[src/rtl/mav_pkg.sv]
`default_nettype none
// +--------------------------------------------------------------------+
// | mav_pkg                                                            |
// | Shared types and defaults for the moving-average unit and its      |
// | input conditioner.                                                 |
// | Revision: 1.0                                                      |
// +--------------------------------------------------------------------+
package mav_pkg;

  localparam int unsigned DW_DEFAULT = 16;

  typedef enum logic [1:0] {
    ST_IDLE         = 2'd0,
    ST_PRESS_WAIT   = 2'd1,
    ST_HELD         = 2'd2,
    ST_RELEASE_WAIT = 2'd3
  } state_t;

endpackage
`default_nettype wire

[src/rtl/sync2.sv]
`default_nettype none
// +--------------------------------------------------------------------+
// | sync2                                                              |
// | Parameterised-width two-flop synchroniser, async active-high reset.|
// | Revision: 1.0                                                      |
// +--------------------------------------------------------------------+
module sync2 #(
  parameter int W = 1
) (
  input  logic         clk,
  input  logic         rst,
  input  logic [W-1:0] i_d,
  output logic [W-1:0] o_q
);

  logic [W-1:0] r_meta;
  logic [W-1:0] r_sync;

  always_ff @(posedge clk or posedge rst) begin
    if (rst) begin
      r_meta <= '0;
      r_sync <= '0;
    end else begin
      r_meta <= i_d;
      r_sync <= r_meta;
    end
  end

  assign o_q = r_sync;

endmodule
`default_nettype wire

[src/rtl/mav_input_cond.sv]
`default_nettype none
// +--------------------------------------------------------------------+
// | mav_input_cond                                                     |
// | Synchronises and debounces a push-button and samples the switch    |
// | word, emitting a one-cycle en strobe with registered d for MAV.    |
// | Optional auto-repeat while held: MAV_INPUT_COND_REPEAT_EN.         |
// | Revision: 1.0                                                      |
// +--------------------------------------------------------------------+
module mav_input_cond
  import mav_pkg::*;
#(
  parameter int DW            = DW_DEFAULT,
  parameter int DB_CYCLES     = 4,
  parameter int CW            = 8,
  parameter int REPEAT_CYCLES = 16
) (
  input  logic          clk,
  input  logic          rst,
  input  logic          btn,
  input  logic [DW-1:0] sw,
  output logic          en,
  output logic [DW-1:0] d,
  output logic          busy,
  output logic [CW-1:0] sample_cnt
);

  localparam int CNT_W = $clog2(DB_CYCLES);
  localparam logic [CNT_W-1:0] c_DB_LAST = CNT_W'(DB_CYCLES - 1);
  localparam logic [CNT_W-1:0] c_CNT_ONE = CNT_W'(1);

  if (DB_CYCLES < 2 || REPEAT_CYCLES < 2) begin : g_bad_param
    $error("mav_input_cond: DB_CYCLES and REPEAT_CYCLES must be at least 2");
  end

  logic          w_btn_s;
  logic [DW-1:0] w_sw_s;

  sync2 #(.W(1)) u_sync_btn (
    .clk (clk),
    .rst (rst),
    .i_d (btn),
    .o_q (w_btn_s)
  );

  sync2 #(.W(DW)) u_sync_sw (
    .clk (clk),
    .rst (rst),
    .i_d (sw),
    .o_q (w_sw_s)
  );

  state_t          r_state;
  logic [CNT_W-1:0] r_cnt;
  logic            r_en;
  logic [DW-1:0]   r_d;
  logic            r_busy;
  logic [CW-1:0]   r_sample_cnt;

`ifdef MAV_INPUT_COND_REPEAT_EN
  localparam int RPT_W = $clog2(REPEAT_CYCLES);
  localparam logic [RPT_W-1:0] c_RPT_LAST = RPT_W'(REPEAT_CYCLES - 1);
  logic [RPT_W-1:0] r_rpt;
`endif

  always_ff @(posedge clk or posedge rst) begin
    if (rst) begin
      r_state      <= ST_IDLE;
      r_cnt        <= '0;
      r_en         <= 1'b0;
      r_d          <= '0;
      r_busy       <= 1'b0;
      r_sample_cnt <= '0;
`ifdef MAV_INPUT_COND_REPEAT_EN
      r_rpt        <= '0;
`endif
    end else begin
      r_en <= 1'b0;
`ifdef MAV_INPUT_COND_REPEAT_EN
      // Cleared outside HELD so every entry to HELD starts a fresh period.
      r_rpt <= '0;
`endif
      case (r_state)
        ST_IDLE: begin
          if (w_btn_s) begin
            r_state <= ST_PRESS_WAIT;
            r_busy  <= 1'b1;
            r_cnt   <= c_CNT_ONE;
          end else begin
            r_cnt <= '0;
          end
        end
        ST_PRESS_WAIT: begin
          if (!w_btn_s) begin
            r_state <= ST_IDLE;
            r_busy  <= 1'b0;
            r_cnt   <= '0;
          end else if (r_cnt == c_DB_LAST) begin
            r_state      <= ST_HELD;
            r_cnt        <= '0;
            r_en         <= 1'b1;
            r_d          <= w_sw_s;
            r_sample_cnt <= r_sample_cnt + CW'(1);
          end else begin
            r_cnt <= r_cnt + c_CNT_ONE;
          end
        end
        ST_HELD: begin
          if (!w_btn_s) begin
            r_state <= ST_RELEASE_WAIT;
            r_cnt   <= c_CNT_ONE;
          end
`ifdef MAV_INPUT_COND_REPEAT_EN
          else if (r_rpt == c_RPT_LAST) begin
            r_en         <= 1'b1;
            r_d          <= w_sw_s;
            r_sample_cnt <= r_sample_cnt + CW'(1);
          end else begin
            r_rpt <= r_rpt + RPT_W'(1);
          end
`endif
        end
        ST_RELEASE_WAIT: begin
          if (w_btn_s) begin
            r_state <= ST_HELD;
            r_cnt   <= '0;
          end else if (r_cnt == c_DB_LAST) begin
            r_state <= ST_IDLE;
            r_busy  <= 1'b0;
            r_cnt   <= '0;
          end else begin
            r_cnt <= r_cnt + c_CNT_ONE;
          end
        end
        default: begin
          r_state <= ST_IDLE;
          r_busy  <= 1'b0;
          r_cnt   <= '0;
        end
      endcase
    end
  end

  assign en         = r_en;
  assign d          = r_d;
  assign busy       = r_busy;
  assign sample_cnt = r_sample_cnt;

endmodule
`default_nettype wire

[config.mk]
export PLATFORM = ihp-sg13g2
export DESIGN_NAME = mav_input_cond
export DESIGN_NICKNAME = d
export VERILOG_FILES = /design/src/rtl/mav_pkg.sv /design/src/rtl/sync2.sv /design/src/rtl/mav_input_cond.sv
export SDC_FILE = /design/constraint.sdc
export NUM_CORES = 1
export LEC_CHECK = 0
export BUFFER_PORTS_ARGS = -buffer_cell sg13g2_buf_1
export CELL_PAD_IN_SITES_DETAIL_PLACEMENT = 1
export CELL_PAD_IN_SITES_GLOBAL_PLACEMENT = 2
export CORE_UTILIZATION = 36
export CTS_CLUSTER_DIAMETER = 120
export DETAILED_ROUTE_END_ITERATION = 16
export PLACE_DENSITY_LB_ADDON = 0.25
export SLEW_MARGIN = 20
export SYNTH_ARGS = -nofsm -noshare
export SYNTH_HDL_FRONTEND = slang
export SYNTH_SLANG_ARGS = --single-unit
[constraint.sdc]
create_clock -name clk -period 1.5 [get_ports clk]
set_input_delay 0.075 -clock clk [delete_from_list [all_inputs] [get_ports clk]]
set_output_delay 0.075 -clock clk [all_outputs]
set_load 0.05 [all_outputs]
Yosys cells after proc, flatten, opt, wreduce, memory -nomap -nowiden
Index checks and enable logic that the tools add are counted.
Cells by class
  add/sub/neg operators: 2
  multipliers: 0
  divide/modulo/power cells: 0
  magnitude comparators: 0
  equality and inequality tests: 11
  shift operators: 0
  mux-type cells: 21
  bitwise gates (word level): 0
  reductions and logical operators: 5
Operators with widths (number)
  $mux W2: 10
  $pmux W2 S4: 2
  $add A8 B1 Y8 const B: 1
  $mux W1: 8
  $ne A2 B2 Y1 const B: 4
  $eq A2 B2 Y1 const B: 3
  $reduce_and A5 Y1: 1
  $reduce_and A4 Y1: 1
  $ne A3 B2 Y1 const B: 1
  $ne A3 B3 Y1 const B: 1
  $pmux W1 S3: 1
  $reduce_and A3 Y1: 1
  $reduce_bool A3 Y1: 1
  $add A2 B1 Y2 const B: 1
  $eq A2 B1 Y1 const B: 1
  $logic_not A2 Y1: 1
  $ne A2 B1 Y1 const B: 1
Word-level totals
  register bits: 64
  latch bits: 0
  memory bits (writable): 0
  bits in read-only memories: 0
  output and inout bits: 26
  word-level logic and storage cells: 49
  memories: 0

Logic depth before layout (Yosys ltp)
  word-level depth: 4
  depth in mapped cells: 6

By module
Synthesis repeated with hierarchy kept, for this count alone.
Second synthesis, totals
  cells, all modules: 127
  area, all modules: 3986.2 um2
Modules (own cells, without submodules)
  mav_input_cond: times used 1, cells each 91, area each 2306.1 um2, seq. area each 1469.7 um2
  sync2 (u_sync_sw): times used 1, cells each 33, area each 1574.9 um2, seq. area each 1567.6 um2
  sync2 (u_sync_btn): times used 1, cells each 3, area each 105.2 um2, seq. area each 98.0 um2

Least setup slack after synthesis
No wires, ideal clock.
  path kind: register to register
  from: register r_sample_cnt[1] (netlist: sample_cnt[1])
  to: register r_sample_cnt[7] (netlist: sample_cnt[7])
  library setup time: 129 ps
  arrival: 830 ps
  data required time: 1371 ps
  slack: 541 ps
  stages on the path, launching flop included: 4
  clock period less this slack: 959 ps
  cells stage by stage: dfrbpq_1 nand4_1 nor4_1 xor2_1
On the way
  longest elaborated chain between the ends: 1
Ends and longest elaborated chain
  start, declared: line mav_input_cond.sv:57  | logic [CW-1:0] r_sample_cnt;
  start signal, assigned: line mav_input_cond.sv:102  | r_sample_cnt <= r_sample_cnt + CW'(1);
  $add A8 B1 Y8: line mav_input_cond.sv:102
Every way passes these cells.
A chain may end at the register's enable or synchronous reset.

Final worst setup path
  from: register r_cnt[0]
  to: register r_d[9] (netlist: d[9])
On the way
  longest elaborated chain between the ends: 2
Ends and longest elaborated chain
  start, declared: line mav_input_cond.sv:53  | logic [CNT_W-1:0] r_cnt;
  start signal, assigned: line mav_input_cond.sv:87  | r_cnt <= c_CNT_ONE;
  start signal, assigned: line mav_input_cond.sv:104  | r_cnt <= r_cnt + c_CNT_ONE;
  start signal, assigned: line mav_input_cond.sv:110  | r_cnt <= c_CNT_ONE;
  $eq A2 B2 Y1: line mav_input_cond.sv:97  | end else if (r_cnt == c_DB_LAST) begin
  $reduce_and A3 Y1 (no line)
  end signal, assigned: line mav_input_cond.sv:101  | r_d <= w_sw_s;
  end, declared: line mav_input_cond.sv:55  | logic [DW-1:0] r_d;
Every way passes these cells.

==> metrics.txt <==
Synth top area share between 70% and 80%; Comb power frac between 10% and 20%; die area slightly below 20000 um^2; Pre-antenna DRT Iters 4; post-synthesis instance total around 130; Internal Power 3.746 mW; status complete, but fails checks; slew margin rel. a little over 90%; reg-to-reg startpoint r_cnt[0]$_DFFE_PP0P_; GRT Total Usage under 10%; Reg power frac roughly three fifths; # IOs 45; CP Capture Type register; Worst Reg-to-Reg Cells 4; Synth Flop Type dfrbpq_1; CP Data Required Time approximately 1.7 ns; switching portion of total power approximately 22%; fin crit period between 1 and 1.5 ns; Area contributors post-synth dfrbpq_1, mux2_2, mux2_1, xor2_1, buf_16; Worst-Skew Late Latency 0.33 ns; P&R area growth vs syn 25.15%; Horiz. Die Dim roughly 140 um; Bufs on Longest Clock Path 2; root buffer cell buf_4; unrepaired setup endpoints after global routing false; final hold vios 0; number of routed nets with antenna violations 0; Fin Clk Skew 0.003719 ns; final WL between 5000 and 6000 um; Bufs and invs on worst path 1; violated checks fanout limit; FF+latch count, synth 64; Synth cell types 22; CTS tree built; HPWL Detailed approximately 4300 um; Final Max Slew Viols 0; P_leak around 380 nW; Tcrit/Tclk final 70.98%; # setup viols final 0; worst slew pin tran approximately 0.23 ns; Worst Hold Class in -> async; CP delay by family, top simple AND/OR/NAND/NOR gates; first-pass GRT wire length 9432 um; Die Y about 140 um; fmax 939.3 MHz; share of cells above drive strength 1 between 10% and 20%; max-fanout violation count 1; Post CTS Setup Buffer Count 0; Mapped Nets between 100 and 150; gr ovfl total 0; clk sinks 64; GP Congestion 0.4884; Clock transition at path regs approximately 0.030 ns; Crit path arrival time 1.27 ns; Layout Nets 236; vias in the first global route 1382; Sum Neg Setup Slack 0 ns; wire per inst approximately 28 um; # port buffers 44; DRC viols 0; CTS buffer count 17; CP Cell Sequence nand3_1 -> nor2_2 -> buf_2 -> mux2_2; initial antenna violation count 0; Rows 27; core area 10680 um^2; clock power share 25.8%; mapped cell area roughly 4000 um^2; crit start category register; Peak VDD IR between 5 and 6 mV; H-tree levels 4; Seq/Total Area, Yosys between 70% and 80%; r2r endpoint d[9]$_DFFE_PP0P_; Iter 0 DRT Violations 60; critical path type reg -> reg; tap cells 0; Syn Area/Cell 31.42 um^2; vias about 1.2k; Crit Path Max Fanout 8; Area after DPL ~4300 um^2; Worst path max stage delay 0.24 ns; Max Cap Viol 0; pwr/cell area slightly below 1000 nW/um^2; Initial Util a little under two fifths; final instance area 4993 um^2; pin count of the biggest net entering global routing 17; slowest CP cell dfrbpq_1; top cell type by total area after synthesis dfrbpq_1; reg2reg setup slack ~0.44 ns; Warnings, synthesis 1; P_sw 1.059 mW; Via density ~5.7; antenna cell count 0
## layer usage
layer	GRT usage [%]	wire [um]	part of all wire (%)
Metal3	6.955	2545	43
Metal4	0	0	0
Metal2	11.88	3388	57
Metal5	0	0	0
## layout make-up
class	instances	area, um^2
Clock buffer	17	391.9
Multi-Input combinational cell	56	749.3
Sequential cell	64	3135
Timing Repair Buffer	74	694.9
Fill cell	652	5686
Inverter	4	21.77
## power by group through the flow
stage	Sequential [mW]	Combinational [mW]	Clock, mW
detailed placement	2.83	0.744	0
global placement	2.82	0.731	0
CTS	2.81	0.777	1.27
global route	2.84	0.816	1.34
finish	2.81	0.760	1.24
floorplan	3.12	0.255	0
## logic make-up after synthesis
| kind of cell | after synthesis | share of synthesized area, % |
|---|---|---|
| flip-flops | 64 | 78.58 |
| AO/OA/AOI/OAI | 5 | 1.228 |
| XOR/XNOR | 10 | 3.638 |
| buffers and inverters | 7 | 2.638 |
| multiplexers | 17 | 8.140 |
| AND/OR/NAND/NOR | 24 | 5.775 |
## layout by cell type, fill, tap and decap left out, types with 2 or more instances in the layout
cell / n
dlygate4sd3_1: 17
and2_1: 2
buf_8: 16
mux2_1: 8
xnor2_1: 2
buf_2: 2
inv_1: 4
xor2_1: 8
dfrbpq_1: 64
nor3_1: 3
nand2_1: 4
mux2_2: 9
buf_1: 55
o21ai_1: 2
nor4_1: 4
nand3_1: 5
nand4_1: 2
a21oi_1: 2
## timing repair
action | in CTS | in global routing
endpoints found under the setup margin | 0 | 0
gates resized for setup | 0 | 0
hold buffers | 17 | 0
hold endpoints to repair | 17 | 0
## worst max path at each step
| stage | startpoint | endpoint | depth (start not counted) |
|---|---|---|---|
| 2_1_floorplan | rst | busy$_DFFE_PP0P_ | 1 |
| 3_3_place_gp | r_state[0]$_DFFE_PP0P_ | d[0]$_DFFE_PP0P_ | 4 |
| 3_5_place_dp | r_cnt[0]$_DFFE_PP0P_ | d[9]$_DFFE_PP0P_ | 4 |
| 4_1_cts | r_cnt[0]$_DFFE_PP0P_ | d[9]$_DFFE_PP0P_ | 4 |
| 5_1_grt | r_cnt[0]$_DFFE_PP0P_ | d[14]$_DFFE_PP0P_ | 4 |
| 6_report | r_cnt[0]$_DFFE_PP0P_ | d[9]$_DFFE_PP0P_ | 4 |
## through the flow
stage | setup slack, ns | hold slack, ns | cells | utilization (%) | power [mW]
finish | 0.4353 | 0.05036 | 215 | 46.76 | 4.805
CTS | 0.4207 | 0.06317 | 215 | 46.76 | 4.854
detailed placement | 0.4403 | 0.1595 | 181 | 40.49 | 3.575
global placement | 0.4667 | 0.1603 | 181 | 40.49 | 3.555
global route | 0.3302 | 0.05084 | 215 | 46.76 | 4.993
floorplan | 0.09622 | 0.1072 | 127 | - | 3.373
## Yosys cell counts (2+ instances only)
library cell	count
a21oi_1	2
mux2_2	9
xnor2_1	2
inv_1	4
mux2_1	8
nor4_1	4
nor3_1	3
nand3_1	5
and2_1	2
xor2_1	8
dfrbpq_1	64
nand2_1	4
nand4_1	2
o21ai_1	2
## sequential cells by signal (all words and copies together), names as in the netlist
signal,flops
r_state,2
u_sync_btn.o_q,1
u_sync_btn.r_meta,1
sample_cnt,8
busy,1
u_sync_sw.o_q,16
en,1
r_cnt,2
u_sync_sw.r_meta,16
d,16
No activity file was read; power rests on OpenSTA's default activity.
